==> src/rtl/cellram_ctrl_pkg.sv <==
// Shared definitions for the CellularRAM async-mode controller: FSM states,
// default device timing (cycles at 50 MHz) and the latched request record.
package cellram_ctrl_pkg;

    localparam int RD_CYC_DEF    = 5;
    localparam int WR_CYC_DEF    = 5;
    localparam int REC_CYC_DEF   = 1;
    localparam int PWRUP_CYC_DEF = 7500;

    localparam int TMR_W = 4;
    localparam int PWR_W = 13;

    typedef enum logic [2:0] {
        ST_PWRUP,
        ST_IDLE,
        ST_RD_ACC,
        ST_WR_SET,
        ST_WR_PUL,
        ST_WR_HLD,
        ST_REC,
        ST_ACK
    } state_e;

    // hwa is the word address adr[23:2]; the halfword select is appended later
    typedef struct packed {
        logic [21:0] hwa;
        logic [31:0] dat;
        logic [3:0]  sel;
        logic        we;
    } req_t;

    function automatic logic is_acc(input state_e s);
        return s inside {ST_RD_ACC, ST_WR_SET, ST_WR_PUL, ST_WR_HLD};
    endfunction

endpackage

==> src/rtl/cellram_ctrl_if.sv <==
// Wishbone classic slave-side signal bundle for cellram_ctrl.
interface cellram_ctrl_if;
    logic [31:0] wb_adr_i;
    logic [31:0] wb_dat_i;
    logic [3:0]  wb_sel_i;
    logic        wb_we_i;
    logic        wb_cyc_i;
    logic        wb_stb_i;
    logic [31:0] wb_dat_o;
    logic        wb_ack_o;

    modport master (
        output wb_adr_i, wb_dat_i, wb_sel_i, wb_we_i, wb_cyc_i, wb_stb_i,
        input  wb_dat_o, wb_ack_o
    );

    modport slave (
        input  wb_adr_i, wb_dat_i, wb_sel_i, wb_we_i, wb_cyc_i, wb_stb_i,
        output wb_dat_o, wb_ack_o
    );
endinterface

==> src/rtl/cellram_ctrl_cyc_timer.sv <==
// Loadable 4-bit down-counter; done_o is high while the count is zero.
// Loading N-1 on phase entry gives a phase lasting exactly N cycles.
module cellram_cyc_timer
    import cellram_ctrl_pkg::*;
(
    input  logic             wb_clk,
    input  logic             wb_rst,
    input  logic             load_i,
    input  logic [TMR_W-1:0] load_val_i,
    output logic             done_o
);

    logic [TMR_W-1:0] cnt_q, cnt_d;

    always_comb begin
        cnt_d = cnt_q;
        if (load_i)
            cnt_d = load_val_i;
        else if (cnt_q != '0)
            cnt_d = cnt_q - TMR_W'(1);
    end

    always_ff @(posedge wb_clk or posedge wb_rst) begin
        if (wb_rst)
            cnt_q <= '0;
        else
            cnt_q <= cnt_d;
    end

    assign done_o = (cnt_q == '0);

endmodule

==> src/rtl/cellram_ctrl.sv <==
// Wishbone classic slave driving a 16-bit CellularRAM in async mode; each 32-bit
// access becomes 1-2 timed halfword cycles, high half first. Option: CELLRAM_PWRUP_WAIT_EN.
module cellram_ctrl
    import cellram_ctrl_pkg::*;
#(
    parameter int RD_CYC    = RD_CYC_DEF,
    parameter int WR_CYC    = WR_CYC_DEF,
    parameter int REC_CYC   = REC_CYC_DEF
`ifdef CELLRAM_PWRUP_WAIT_EN
   ,parameter int PWRUP_CYC = PWRUP_CYC_DEF
`endif
) (
    input  logic          wb_clk,
    input  logic          wb_rst,
    cellram_ctrl_if.slave wb,
    output logic [22:0]   mem_addr,
    input  logic [15:0]   mem_dq_i,
    output logic [15:0]   mem_dq_o,
    output logic          mem_dq_oe,
    output logic          mem_ce_n,
    output logic          mem_oe_n,
    output logic          mem_we_n,
    output logic          mem_lb_n,
    output logic          mem_ub_n,
    output logic          mem_adv_n,
    output logic          mem_cre,
    output logic          mem_clk
);

    state_e           state_q, state_d;
    req_t             req_q, req_d;
    logic             half_q, half_d;
    logic             more_q, more_d;
    logic             abort_q, abort_d;
    logic [31:0]      rbuf_q, rbuf_d;
    logic             req_now, abort_now, half_end, pwr_done;
    logic             tmr_load, tmr_done;
    logic [TMR_W-1:0] tmr_val;
    logic [1:0]       hsel_d;
    logic             start_acc;

    logic             ack_q, dq_oe_q, ce_n_q, oe_n_q, we_n_q, lb_n_q, ub_n_q;
    logic [31:0]      dat_o_q;
    logic [22:0]      addr_q;
    logic [15:0]      dq_q;

    logic             unused_adr;
    assign unused_adr = ^{wb.wb_adr_i[31:24], wb.wb_adr_i[1:0]};

`ifdef CELLRAM_PWRUP_WAIT_EN
    localparam state_e RST_STATE = ST_PWRUP;
    logic [PWR_W-1:0] pwr_cnt_q;

    always_ff @(posedge wb_clk or posedge wb_rst) begin
        if (wb_rst)
            pwr_cnt_q <= PWR_W'(PWRUP_CYC - 1);
        else if (state_q == ST_PWRUP && pwr_cnt_q != '0)
            pwr_cnt_q <= pwr_cnt_q - PWR_W'(1);
    end

    assign pwr_done = (pwr_cnt_q == '0);
`else
    localparam state_e RST_STATE = ST_IDLE;
    assign pwr_done = 1'b1;
`endif

    assign req_now   = wb.wb_cyc_i & wb.wb_stb_i;
    // once stb has dropped during a transfer the transfer is abandoned for good
    assign abort_now = abort_q | ~req_now;

    cellram_cyc_timer u_tmr (
        .wb_clk     (wb_clk),
        .wb_rst     (wb_rst),
        .load_i     (tmr_load),
        .load_val_i (tmr_val),
        .done_o     (tmr_done)
    );

    // every timed phase is entered from a different state, so a state change reloads
    assign tmr_load = (state_d != state_q);

    always_comb begin
        tmr_val = '0;
        case (state_d)
            ST_RD_ACC: tmr_val = TMR_W'(RD_CYC - 1);
            ST_WR_PUL: tmr_val = TMR_W'(WR_CYC - 1);
            ST_REC:    tmr_val = TMR_W'(REC_CYC - 1);
            default:   tmr_val = '0;
        endcase
    end

    always_comb begin
        state_d  = state_q;
        req_d    = req_q;
        half_d   = half_q;
        more_d   = more_q;
        abort_d  = abort_q;
        rbuf_d   = rbuf_q;
        half_end = 1'b0;

        if (!(state_q inside {ST_IDLE, ST_PWRUP}))
            abort_d = abort_now;

        unique case (state_q)
            ST_PWRUP: if (pwr_done) state_d = ST_IDLE;
            ST_IDLE: begin
                if (req_now) begin
                    req_d.hwa = wb.wb_adr_i[23:2];
                    req_d.dat = wb.wb_dat_i;
                    req_d.sel = wb.wb_sel_i;
                    req_d.we  = wb.wb_we_i;
                    abort_d   = 1'b0;
                    more_d    = 1'b0;
                    rbuf_d    = '0;
                    half_d    = ~|wb.wb_sel_i[3:2];
                    if (wb.wb_sel_i == 4'h0)
                        state_d = ST_ACK;
                    else
                        state_d = wb.wb_we_i ? ST_WR_SET : ST_RD_ACC;
                end
            end
            ST_RD_ACC: begin
                if (tmr_done) begin
                    if (half_q)
                        rbuf_d[15:0]  = mem_dq_i;
                    else
                        rbuf_d[31:16] = mem_dq_i;
                    half_end = 1'b1;
                end
            end
            ST_WR_SET: state_d = ST_WR_PUL;
            ST_WR_PUL: if (tmr_done) state_d = ST_WR_HLD;
            ST_WR_HLD: half_end = 1'b1;
            ST_REC: begin
                if (tmr_done) begin
                    more_d = 1'b0;
                    if (more_q && !abort_now) begin
                        half_d  = 1'b1;
                        state_d = req_q.we ? ST_WR_SET : ST_RD_ACC;
                    end else begin
                        state_d = ST_IDLE;
                    end
                end
            end
            ST_ACK: state_d = ST_REC;
        endcase

        if (half_end) begin
            if (abort_now) begin
                more_d  = 1'b0;
                state_d = ST_REC;
            end else if (!half_q && |req_q.sel[1:0]) begin
                more_d  = 1'b1;
                state_d = ST_REC;
            end else begin
                state_d = ST_ACK;
            end
        end
    end

    always_ff @(posedge wb_clk or posedge wb_rst) begin
        if (wb_rst) begin
            state_q <= RST_STATE;
            req_q   <= '0;
            half_q  <= 1'b0;
            more_q  <= 1'b0;
            abort_q <= 1'b0;
            rbuf_q  <= '0;
        end else begin
            state_q <= state_d;
            req_q   <= req_d;
            half_q  <= half_d;
            more_q  <= more_d;
            abort_q <= abort_d;
            rbuf_q  <= rbuf_d;
        end
    end

    // Pads are registered from the next state so they line up with the state itself
    assign start_acc = is_acc(state_d) && !is_acc(state_q);
    assign hsel_d    = half_d ? req_d.sel[1:0] : req_d.sel[3:2];

    always_ff @(posedge wb_clk or posedge wb_rst) begin
        if (wb_rst) begin
            ack_q   <= 1'b0;
            dat_o_q <= '0;
            addr_q  <= '0;
            dq_q    <= '0;
            dq_oe_q <= 1'b0;
            ce_n_q  <= 1'b1;
            oe_n_q  <= 1'b1;
            we_n_q  <= 1'b1;
            lb_n_q  <= 1'b1;
            ub_n_q  <= 1'b1;
        end else begin
            ack_q   <= (state_d == ST_ACK);
            dq_oe_q <= state_d inside {ST_WR_SET, ST_WR_PUL, ST_WR_HLD};
            ce_n_q  <= !is_acc(state_d);
            oe_n_q  <= (state_d != ST_RD_ACC);
            we_n_q  <= (state_d != ST_WR_PUL);
            if (start_acc) begin
                addr_q <= {req_d.hwa, half_d};
                dq_q   <= half_d ? req_d.dat[15:0] : req_d.dat[31:16];
                ub_n_q <= ~hsel_d[1];
                lb_n_q <= ~hsel_d[0];
            end else if (!is_acc(state_d)) begin
                ub_n_q <= 1'b1;
                lb_n_q <= 1'b1;
            end
            if (state_d == ST_ACK && !req_d.we)
                dat_o_q <= rbuf_d;
        end
    end

    assign wb.wb_ack_o = ack_q;
    assign wb.wb_dat_o = dat_o_q;
    assign mem_addr    = addr_q;
    assign mem_dq_o    = dq_q;
    assign mem_dq_oe   = dq_oe_q;
    assign mem_ce_n    = ce_n_q;
    assign mem_oe_n    = oe_n_q;
    assign mem_we_n    = we_n_q;
    assign mem_lb_n    = lb_n_q;
    assign mem_ub_n    = ub_n_q;
    assign mem_adv_n   = 1'b0;
    assign mem_cre     = 1'b0;
    assign mem_clk     = 1'b0;

endmodule

==> src/flat_wrapper.sv <==
// flat-port wrapper written by rule: the top's interface ports become plain ports
module cellram_ctrl_flat import cellram_ctrl_pkg::*;
#(
    parameter int RD_CYC    = RD_CYC_DEF,
    parameter int WR_CYC    = WR_CYC_DEF,
    parameter int REC_CYC   = REC_CYC_DEF

)
  (wb_clk, wb_rst, mem_addr, mem_dq_i, mem_dq_o, mem_dq_oe, mem_ce_n, mem_oe_n, mem_we_n, mem_lb_n, mem_ub_n, mem_adv_n, mem_cre, mem_clk, wb_wb_adr_i, wb_wb_dat_i, wb_wb_sel_i, wb_wb_we_i, wb_wb_cyc_i, wb_wb_stb_i, wb_wb_dat_o, wb_wb_ack_o);
  cellram_ctrl_if wb_i ();
  input  logic wb_clk;
  input  logic wb_rst;
  output logic [22:0] mem_addr;
  input  logic [15:0] mem_dq_i;
  output logic [15:0] mem_dq_o;
  output logic mem_dq_oe;
  output logic mem_ce_n;
  output logic mem_oe_n;
  output logic mem_we_n;
  output logic mem_lb_n;
  output logic mem_ub_n;
  output logic mem_adv_n;
  output logic mem_cre;
  output logic mem_clk;
  input wire logic [$bits(wb_i.wb_adr_i)-1:0] wb_wb_adr_i;
  input wire logic [$bits(wb_i.wb_dat_i)-1:0] wb_wb_dat_i;
  input wire logic [$bits(wb_i.wb_sel_i)-1:0] wb_wb_sel_i;
  input wire logic [$bits(wb_i.wb_we_i)-1:0] wb_wb_we_i;
  input wire logic [$bits(wb_i.wb_cyc_i)-1:0] wb_wb_cyc_i;
  input wire logic [$bits(wb_i.wb_stb_i)-1:0] wb_wb_stb_i;
  output wire logic [$bits(wb_i.wb_dat_o)-1:0] wb_wb_dat_o;
  output wire logic [$bits(wb_i.wb_ack_o)-1:0] wb_wb_ack_o;
  assign wb_i.wb_adr_i = wb_wb_adr_i;
  assign wb_i.wb_dat_i = wb_wb_dat_i;
  assign wb_i.wb_sel_i = wb_wb_sel_i;
  assign wb_i.wb_we_i = wb_wb_we_i;
  assign wb_i.wb_cyc_i = wb_wb_cyc_i;
  assign wb_i.wb_stb_i = wb_wb_stb_i;
  assign wb_wb_dat_o = wb_i.wb_dat_o;
  assign wb_wb_ack_o = wb_i.wb_ack_o;
  cellram_ctrl #(.RD_CYC(RD_CYC), .WR_CYC(WR_CYC), .REC_CYC(REC_CYC)) u_core (.wb_clk(wb_clk), .wb_rst(wb_rst), .wb(wb_i), .mem_addr(mem_addr), .mem_dq_i(mem_dq_i), .mem_dq_o(mem_dq_o), .mem_dq_oe(mem_dq_oe), .mem_ce_n(mem_ce_n), .mem_oe_n(mem_oe_n), .mem_we_n(mem_we_n), .mem_lb_n(mem_lb_n), .mem_ub_n(mem_ub_n), .mem_adv_n(mem_adv_n), .mem_cre(mem_cre), .mem_clk(mem_clk));
endmodule
==> config.mk <==
export PLATFORM = asap7
export DESIGN_NAME = cellram_ctrl_flat
export DESIGN_NICKNAME = d
export VERILOG_FILES = /design/src/rtl/cellram_ctrl_pkg.sv /design/src/rtl/cellram_ctrl_if.sv /design/src/rtl/cellram_ctrl_cyc_timer.sv /design/src/rtl/cellram_ctrl.sv /design/src/flat_wrapper.sv
export SDC_FILE = /design/constraint.sdc
export NUM_CORES = 1
export LEC_CHECK = 0
export ABC_AREA = 1
export BUFFER_PORTS_ARGS = -buffer_cell BUFx2_ASAP7_75t_R
export CAP_MARGIN = 20
export CORE_AREA = 0.5 0.5 17.9 18.1
export CORNER = BC
export CTS_CLUSTER_DIAMETER = 10
export DETAILED_ROUTE_END_ITERATION = 16
export DIE_AREA = 0 0 18.4 18.6
export HOLD_SLACK_MARGIN = 5.0
export PLACE_DENSITY_LB_ADDON = 0.12
export SKIP_CTS_REPAIR_TIMING = 1
export SYNTH_ARGS = -nofsm -noshare
export SYNTH_HDL_FRONTEND = slang
export SYNTH_SLANG_ARGS = --single-unit
==> constraint.sdc <==
# times in ps, capacitances in fF
create_clock -name wb_clk -period 1221 [get_ports wb_clk]
set_input_delay 61.05 -clock wb_clk [delete_from_list [all_inputs] [get_ports wb_clk]]
set_output_delay 61.05 -clock wb_clk [all_outputs]
set_load 1 [all_outputs]
==> run metrics, run 1 <==
IO Pins 170; slowest cell on the critical path DFFASRHQNx1; Max Fanout on Critical Path 52; crit share post-route 40.92%; clock sink total 179; overall power 1.267 mW; power density over the cells 7966 nW/um2; CTS tree done; Synth Cell Area 133.6 um2; slew margin rel. 28.11%; chip height 18.60 um; initial core utilization 43.93%; final-stage net count 1309; Inserted Clock Buffers 17; dpl cells between 1000 and 1500; gr ovfl total 0; final wirelength 2.432 mm; VDD IR max a little under 0.002 V; worst hold-check path type input port to async pin; CTS Root Cell BUFx4; post-synthesis average cell area 0.1470 um2; H-Tree Depth 4; post-synthesis sequential area ratio 50.78%; Worst-path clk slew 16 ps; final setup violating endpoints 0; top-area cell type share of the netlist area approximately half; antenna cells 0; worst skew pair latency 64 ps; Setup CP Type flop to flop; slowest stage delay, CP 84 ps; DR WL/cell ~1.8 um; Leakage around 68 nW; row count 65; largest net degree at the start of global routing 104; Core ar. 304.2 um2; DRT M2 WL around 1.0 mm; routed wl M4 160 um; Die Span X 18.40 um; max-cap check violation count 0; worst r2r src u_core.state_q[0]$_DFF_PP1_; Post-Layout Cell Count 1363; Final Hold Vio Count 0; post-layout min period 499.6 ps; unrepaired setup endpoints after global routing no; hpwl dp 1.623 mm; gp weighted congestion 0.5278; Crit. End Element flop; Yosys cell types 30; Synth Instances 909; synthesis-to-layout area growth 19.04%; CP startpoint u_core.state_q[0]$_DFF_PP1_; vias in the first global route 8213; Synth area leaders DFFASRHQNx1 (51%), OA21x2 (6.7%), INVx1 (6.1%); Slew Limit Fails 0; GR Util All Layers around 9.0%; drt drc 0; status complete, no violations; first-pass GRT wire length 3.944 mm; Max Clock Skew 5.326 ps; Worst Tran Pin Value 230.0 ps; fmax 2.002 GHz; Detailed Routing Iterations Pass 1 3; number of buffers added on ports approximately 160; Yosys warnings 1; DRT antenna net count 0; M3 WL approximately 1.2 mm; Synth area leader DFFASRHQNx1; flops & latches, synth 179; Die ar. 342.2 um2; total number of vias 8523; CP required ~1300 ps; proportion of layout cells with a drive suffix above 1 26.20%; Setup TNS 0 ps; CTS Buffer Depth 2; DR vias/cell 6.253; initial drt markers 191; worst endpoint data arrival time 547 ps; critical-path cell list NAND2x1 -> NOR2x1 -> AOI21x1 -> NAND2x2 -> NOR2x2 -> NAND2x2 -> OR2x2 -> BUFx3 -> NAND2x1 -> OAI21x1; startpoint types flop
[flip-flops by register name (all words and copies together), names as in the netlist, 3 cells and up]
name,count
u_core.mem_dq_o,16
u_core.u_tmr.cnt_q,4
u_core.wb.wb_dat_o,32
u_core.mem_addr,23
u_core.req_q,59
u_core.rbuf_q,32
u_core.state_q,3
[through the flow]
stage                     hold WS [ps]  worst slack [ps]  utilization (%)  cell area (um2)
after CTS                        6.160             729.8            52.20            158.8
after detailed placement         36.81             734.6            50.26            152.9
final                            7.912             721.4            52.29            159.1
after global placement           36.40             737.3            49.95            152.0
after floorplan                  35.81             690.2                -            141.5
after global routing             6.194             702.4            52.29            159.1
[cell usage after synthesis]
master / n
AO32x1: 1
AOI211x1: 1
BUFx12f: 4
BUFx2: 33
NOR3x2: 1
AND2x2: 2
OAI22x1: 32
TIELOx1: 1
NAND2x2: 10
AO21x1: 60
BUFx4f: 2
AOI21x1: 13
TIEHIx1: 1
BUFx3: 10
INVx2: 3
NOR2x2: 13
BUFx6f: 5
INVx1: 187
INVx3: 1
NOR2x1: 66
OAI21x1: 53
AOI22x1: 1
AND3x1: 6
NAND3x1: 2
DFFASRHQNx1: 179
NOR3x1: 37
NAND2x1: 93
OA21x2: 88
XOR2x2: 1
OR2x2: 3
[layer usage]
| layer | vias up | GRT usage (%) | share of wire, % |
|---|---|---|---|
| M7 | - | 0 | 0 |
| M6 | 0 | 0 | 0 |
| M5 | 0 | 2.237 | 2.5 |
| M4 | 99 | 2.572 | 6.6 |
| M3 | 354 | 17.95 | 49 |
| M2 | 4809 | 21.27 | 41 |
| M1 | 3261 | - | - |
[critical path: cells and delay by family, from the launching register on]
family	cells	cell delay (ps)
simple gates	7	235
compound gates	2	40
buf+inv	1	76
flops	1	84
[path summary, 6_finish.rpt]
kind                                                   end  slack (ps)  cells past startpoint
setup / recovery           u_core.mem_addr[13]$_DFFE_PP0P_         721                     10
hold / removal             u_core.mem_addr[15]$_DFFE_PP0P_           8                      2
setup reg to reg           u_core.mem_addr[13]$_DFFE_PP0P_         721                     10
hold reg to reg                 u_core.rbuf_q[4]$_DFF_PP0_          37                      1
max in group asynchronous        u_core.mem_we_n$_DFF_PP1_        1072                      3
min in group wb_clk             u_core.req_q[17]$_DFF_PP0_          12                      2
[power by group]
| part | internal, mW | leakage (nW) | switching (mW) | total, mW |
|---|---|---|---|---|
| Combinational | 0.267 | 42.2 | 0.377 | 0.644 |
| Clock | 0.108 | 5.04 | 0.0903 | 0.199 |
| Sequential | 0.372 | 20.6 | 0.0529 | 0.425 |
| Total | 0.747 | 67.9 | 0.520 | 1.27 |
[layout make-up]
type / instances / area, um2
Fill cell: 1725 / 145.1
Sequential cell: 179 / 67.86
Tie cell: 182 / 7.961
Timing Repair Buffer: 166 / 13.06
Inverter: 191 / 8.471
Clock inverter: 9 / 1.414
Multi-Input combinational cell: 483 / 52.02
Tap cell: 130 / 3.791
Clock buffer: 23 / 4.491
[cells in the final DEF, fill, tap and decap left out, drive strengths merged, types with 2 or more instances in the layout]
cell / instances
AND2: 2
AND3: 6
AO21: 60
AOI21: 13
BUF: 189
CKINVDC: 2
DFFASRHQN: 179
INV: 198
NAND2: 103
NAND3: 2
NOR2: 79
NOR3: 38
OA21: 88
OAI21: 53
OAI22: 32
OR2: 3
TIEHI: 179
TIELO: 3
[cells by family after synthesis]
family	synth area share [%]
other	0.06547
AO/OA/AOI/OAI	20.23
XOR/XNOR	0.1200
flip-flops	50.78
buffers and inverters	10.27
AND/OR/NAND/NOR	18.54
Power figures use the tool's default switching activity.
==> inputs of run 2 (changes only) <==
ABC_AREA = 0   (was 1)
CORE_AREA = 0.5 0.5 17.1 17.3   (was 0.5 0.5 17.9 18.1)
DIE_AREA = 0 0 17.6 17.8   (was 0 0 18.4 18.6)
clock period = 500 ps   (was 1221 ps; I/O delays follow)
==> run 2 against run 1 <==
Effect of this change: count of clock-buffer cells in the layout increased by 1; area after synthesis down 8.6%; clock skew down 1.1 ps; power grew 130%; setup slack got worse by 610 ps; final cell count grew 8.6%; critical path type unchanged; sequential share of layout area decreased by 1.1 points.
==> run metrics, run 2 <==
Final Hold Vio Count 0; Leakage 78.51 nW; multi-input combinational cell area between 40 and 50 um2; commonest non-fill, non-tap cells in the layout BUFx2 (386), DFFASRHQNx1 (179), TIEHIx1 (179), INVx1 (151), NOR2x1 (65); most common cell after layout, fill and taps aside BUFx2; post-layout min period a little under 400 ps; first-pass GRT wire length between 3 and 4 mm; power density over the cells 17740 nW/um2; gp weighted congestion 0.5251; initial core utilization 44.13%; final-stage net count about 1400; max-cap check violation count 0; post-synthesis average cell area 0.1520 um2; clock sink total about 180; sw power roughly 1.0 mW; Hold Slack between 10 and 15 ps; dpl cells 1222; row count 62; number of buffers added on ports 156; Yosys warnings 1; Synth area leader DFFASRHQNx1; final setup violating endpoints 0; CTS Root Cell BUFx4; max reg flops just under 60; worst skew pair latency roughly 64 ps; Crit. End Element flop; status complete, no violations; Yosys cell types slightly above 40; final wirelength 2.377 mm; sequential power share 37.0%; largest net degree at the start of global routing 70; Int Power 1.852 mW; Clk pwr share 15.8%; H-Tree Depth 4; initial drt markers around 160; Die ar. approximately 310 um2; unrepaired setup endpoints after global routing no; post-route cell area about 160 um2; CTS tree done; drt drc 0; dpl cell area 141.5 um2; slew margin rel. 37.44%; CP required approximately 560 ps; Setup CP Type flop to flop; Core Util, Final 59.00%; Core ar. 276.6 um2; Slew Limit Fails 0; Worst Tran Pin Value between 200 and 250 ps; setup ws final around 110 ps; GR Util All Layers 8.913%; Post-Layout Cell Count roughly 1500; filler cell count 1547; fmax 2.545 GHz; IO Pins 170; worst endpoint data arrival time 449 ps; startpoint types flop; switching share of power 36.03%; Die Span X around 18 um; crit share post-route between 70% and 80%; Max Fanout on Critical Path 34; DRT antenna net count 0; Worst-path clk slew 14 ps; gr ovfl total 0; Setup WS pre-CTS 119.7 ps; chip height between 15 and 20 um; post-synthesis sequential area ratio 55.58%; worst hold-check path type input port to flop; Synth area leaders DFFASRHQNx1 (56%), INVx1 (5.4%), NOR2x1 (4.7%); Synth Flop Type DFFASRHQNx1; Synth Cell Area 122.1 um2; flops & latches, synth 179; top-area cell type share of the netlist area 55.58%; vias in the first global route 7437; antenna cells 0; VDD IR max slightly below 0.008 V; Setup TNS 0 ps; overall power between 2 and 3 mW; DR WL/cell 1.606 um; Synth Instances about 800; Max Clock Skew 4.235 ps; synthesis-to-layout area growth 33.68%; Most flops, register u_core.req_q; total number of vias 8836; commonest cells in the netlist DFFASRHQNx1 (179), INVx1 (152), NOR2x1 (65); proportion of layout cells with a drive suffix above 1 39.31%; CTS Buffer Depth 2; Logic pwr share between 40 and 50%; most common cell in the netlist DFFASRHQNx1; Inserted Clock Buffers 17; Synth async-reset ratio 100.0%; DR vias/cell 5.970; hpwl dp 1.516 mm; Detailed Routing Iterations Pass 1 4; FF+latch area 67.86 um2
==> run 2: cell count changes in the layout (fill, tap and decap cells not counted), sizes merged, moves of 34 or more <==
| cell | previous run | this run |
|---|---|---|
| NAND2 | 103 | 26 |
| OAI21 | 53 | 19 |
| AND2 | 2 | 42 |
| BUF | 189 | 415 |
| NOR3 | 38 | 1 |
| AOI21 | 13 | 48 |
| OA21 | 88 | 32 |
| INV | 198 | 160 |
==> run 2: power by group through the flow <==
| stage | sequential [mW] | combinational [mW] | clock, mW |
|---|---|---|---|
| finish | 1.07 | 1.37 | 0.456 |
| global placement | 1.08 | 1.23 | 0 |
| CTS | 1.07 | 1.25 | 0.463 |
| detailed placement | 1.08 | 1.24 | 0 |
| floorplan | 1.06 | 1.09 | 0 |
| global route | 1.09 | 1.44 | 0.478 |
==> run 2: cells by family (layout without fill, tap and decap cells) <==
| family | Yosys count | after routing | share of synthesized area [%] |
|---|---|---|---|
| AO/OA/AOI/OAI | 192 | 192 | 18.09 |
| XOR/XNOR | 2 | 2 | 0.2627 |
| flip-flops | 179 | 179 | 55.58 |
| AND/OR/NAND/NOR | 226 | 226 | 16.68 |
| buffers and inverters | 202 | 575 | 9.304 |
| other | 2 | 182 | 0.07166 |
==> run 2: layer usage <==
layer	vias up	routed length [um]	track usage, %
M7	-	0	0
M6	0	0	0
M5	0	61	2.663
M4	103	175	2.532
M3	448	1184	16.55
M2	4843	955	22.63
M1	3442	-	-
==> run 2: area by class of cell <==
class,instances,share of cell area [%]
Timing Repair Buffer,391,17.74
Clock buffer,24,2.761
Multi-Input combinational cell,420,26.29
Tie cell,182,4.878
Inverter,154,4.199
Clock inverter,6,0.3306
Sequential cell,179,41.58
Tap cell,124,2.216
==> run 2: worst paths after layout <==
path,from,end,slack (ps),cells after the start
worst min-delay path,wb_wb_cyc_i,u_core.more_q$_DFF_PP0_,10,4
max in group asynchronous,wb_rst,u_core.req_q[13]$_DFF_PP0_,371,7
min in group asynchronous,wb_rst,u_core.req_q[38]$_DFF_PP0_,16,5
worst max-delay path,u_core.state_q[0]$_DFF_PP1_,u_core.wb.wb_dat_o[22]$_DFFE_PP0P_,107,7
worst min register to register,u_core.mem_lb_n$_DFFE_PP1P_,u_core.mem_lb_n$_DFFE_PP1P_,39,1
worst max register to register,u_core.state_q[0]$_DFF_PP1_,u_core.wb.wb_dat_o[22]$_DFFE_PP0P_,107,7
==> run 2: critical path: stages (launching register included) <==
cell,delay (ps)
DFFASRHQNx1,64
INVx1,37
AOI21x1,21
AOI211x1,48
OA211x2,84
NAND2x2,63
BUFx3,40
AOI21x1,10
==> inputs of run 3 (changes only) <==
clock period = 345 ps   (was 500 ps; I/O delays follow)
==> run 3 against run 2 <==
Effect of this change: count of clock-buffer cells in the layout decreased by 1; critical path depth is the same; sequential share of layout area shrank 0.70 points; final area up 1.7%; clock skew hardly changed; utilization is 1.0 points higher; flip-flop and latch count did not move; the run now ends with hold timing unresolved; die area is the same; setup slack got worse by 71 ps.
==> run metrics, run 3 (synthesis results as in run 2) <==
status complete, but fails checks; failing checks hold timing; antenna cells 0; chip height 17.80 um; max-cap check violation count 0; Hold Slack -18.79 ps; dpl cells roughly 1200; Max Clock Skew 4.217 ps; worst hold-check path type input port to async pin; power density over the cells ~26000 nW/um2; CP required just under 400 ps; switching share of power 36.04%; slew margin rel. 43.81%; slowest cell on the critical path DFFASRHQNx1; startpoint types flop; GR Util All Layers 8.842%; CTS tree done; FF+latch area 67.86 um2; DR WL/cell 1.597 um; Leakage 81.20 nW; sequential power share 36.1%; multi-input combinational cell area 42.91 um2; filler cell count 1543; Crit. End Element flop; DRT M2 WL 961 um; dpl cell area ~140 um2; internal reg-to-reg setup slack 36 ps; crit share post-route 89.66%; commonest non-fill, non-tap cells in the layout BUFx2 (409), DFFASRHQNx1 (179), TIEHIx1 (179), INVx1 (151), NOR2x1 (65); critical-path cell list INVx1 -> AND4x2 -> AOI211x1 -> OA211x2 -> BUFx3 -> AND3x1 -> AOI21x1; largest net degree at the start of global routing 88; Post-Layout Cell Count 1515; setup ws final 35.68 ps; Setup CP Type flop to flop; M3 WL about 1.2 mm; DRT antenna net count 0; Critical path buffers and inverters 2; most common cell after layout, fill and taps aside BUFx2; number of buffers added on ports 156; Final Hold Vio Count 55; Inserted Clock Buffers 17; Worst R2R Path Depth 7; clock sink total 179; Worst-path clk slew 13 ps; delay-heaviest family, CP compound AO/OA/AOI/OAI gates; max reg flops slightly below 60; row count 62; initial core utilization 44.13%; slowest stage delay, CP ~69 ps; worst endpoint data arrival time 356 ps; Die ar. 313.3 um2; H-Tree Depth 4; initial drt markers around 150; IO Pins 170; Most flops, register u_core.req_q; Setup TNS 0 ps; vias in the first global route 7411; final-stage net count 1468; DR vias/cell 5.999; Setup WS pre-CTS 41.66 ps; fmax ~3.2 GHz; sw power 1.537 mW; Worst Tran Pin Value 179.8 ps; CTS Root Cell BUFx4; total number of vias 9088; worst r2r src u_core.state_q[1]$_DFF_PP0_; proportion of layout cells with a drive suffix above 1 40.83%; gp weighted congestion 0.5389; Die Span X approximately 18 um; Clk pwr share between 10% and 20%; Max Fanout on Critical Path 33; worst skew pair latency 63 ps; Int Power 2.727 mW; synthesis-to-layout area growth 35.97%; Core ar. 276.6 um2; unrepaired setup endpoints after global routing no; post-layout min period 309.3 ps; VDD IR max ~0.011 V; post-route cell area 166.0 um2; final wirelength about 2.4 mm; drt drc 0; gr ovfl total 0; Logic pwr share 47.9%; first-pass GRT wire length 3.574 mm; Detailed Routing Iterations Pass 1 4; final setup violating endpoints 0; routed wl M4 about 180 um; CTS Buffer Depth 2; Slew Limit Fails 0; RR Endpoint u_core.wb.wb_dat_o[26]$_DFFE_PP0P_; hpwl dp 1.525 mm
run 3: final cells by class:
class,count,area share [%]
Clock buffer,23,2.732
Clock inverter,8,0.4480
Inverter,154,4.137
Multi-Input combinational cell,420,25.85
Sequential cell,179,40.88
Tap cell,124,2.178
Tie cell,182,4.796
Timing Repair Buffer,425,18.98
run 3: power groups by stage:
stage / Clock (mW) / Combinational (mW) / Sequential, mW
floorplan: 0 / 1.59 / 1.53
global placement: 0 / 1.83 / 1.55
detailed placement: 0 / 1.84 / 1.56
CTS: 0.690 / 1.84 / 1.54
global route: 0.709 / 2.15 / 1.56
finish: 0.682 / 2.04 / 1.54
run 3: metrics by stage:
stage          hold slack, ps  power (mW)  utilization (%)
5_1_grt                -17.92       4.418            60.01
2_1_floorplan           18.21       3.119                -
4_1_cts                -34.45       4.073            53.34
3_5_place_dp            33.69       3.394            51.43
6_report               -18.79       4.264            60.01
3_3_place_gp            33.59       3.381            51.43
run 3: how the worst max path moves through the flow:
stage	start	end	slack, ps	depth (start not counted)
global placement	u_core.state_q[1]$_DFF_PP0_	u_core.wb.wb_dat_o[9]$_DFFE_PP0P_	43	7
floorplan	wb_rst	u_core.mem_ce_n$_DFF_PP1_	90	1
global route	u_core.state_q[1]$_DFF_PP0_	u_core.wb.wb_dat_o[14]$_DFFE_PP0P_	25	7
detailed placement	u_core.state_q[1]$_DFF_PP0_	u_core.wb.wb_dat_o[16]$_DFFE_PP0P_	42	7
finish	u_core.state_q[1]$_DFF_PP0_	u_core.wb.wb_dat_o[26]$_DFFE_PP0P_	36	7
CTS	u_core.state_q[1]$_DFF_PP0_	u_core.wb.wb_dat_o[14]$_DFFE_PP0P_	37	7
run 3: routing by layer:
metal	share of wire [%]	vias up	GRT usage [%]
M4	7.4	105	2.671
M5	3.2	0	2.611
M1	-	3511	-
M7	0	-	0
M3	50	460	17.10
M6	0	0	0
M2	40	5012	21.43
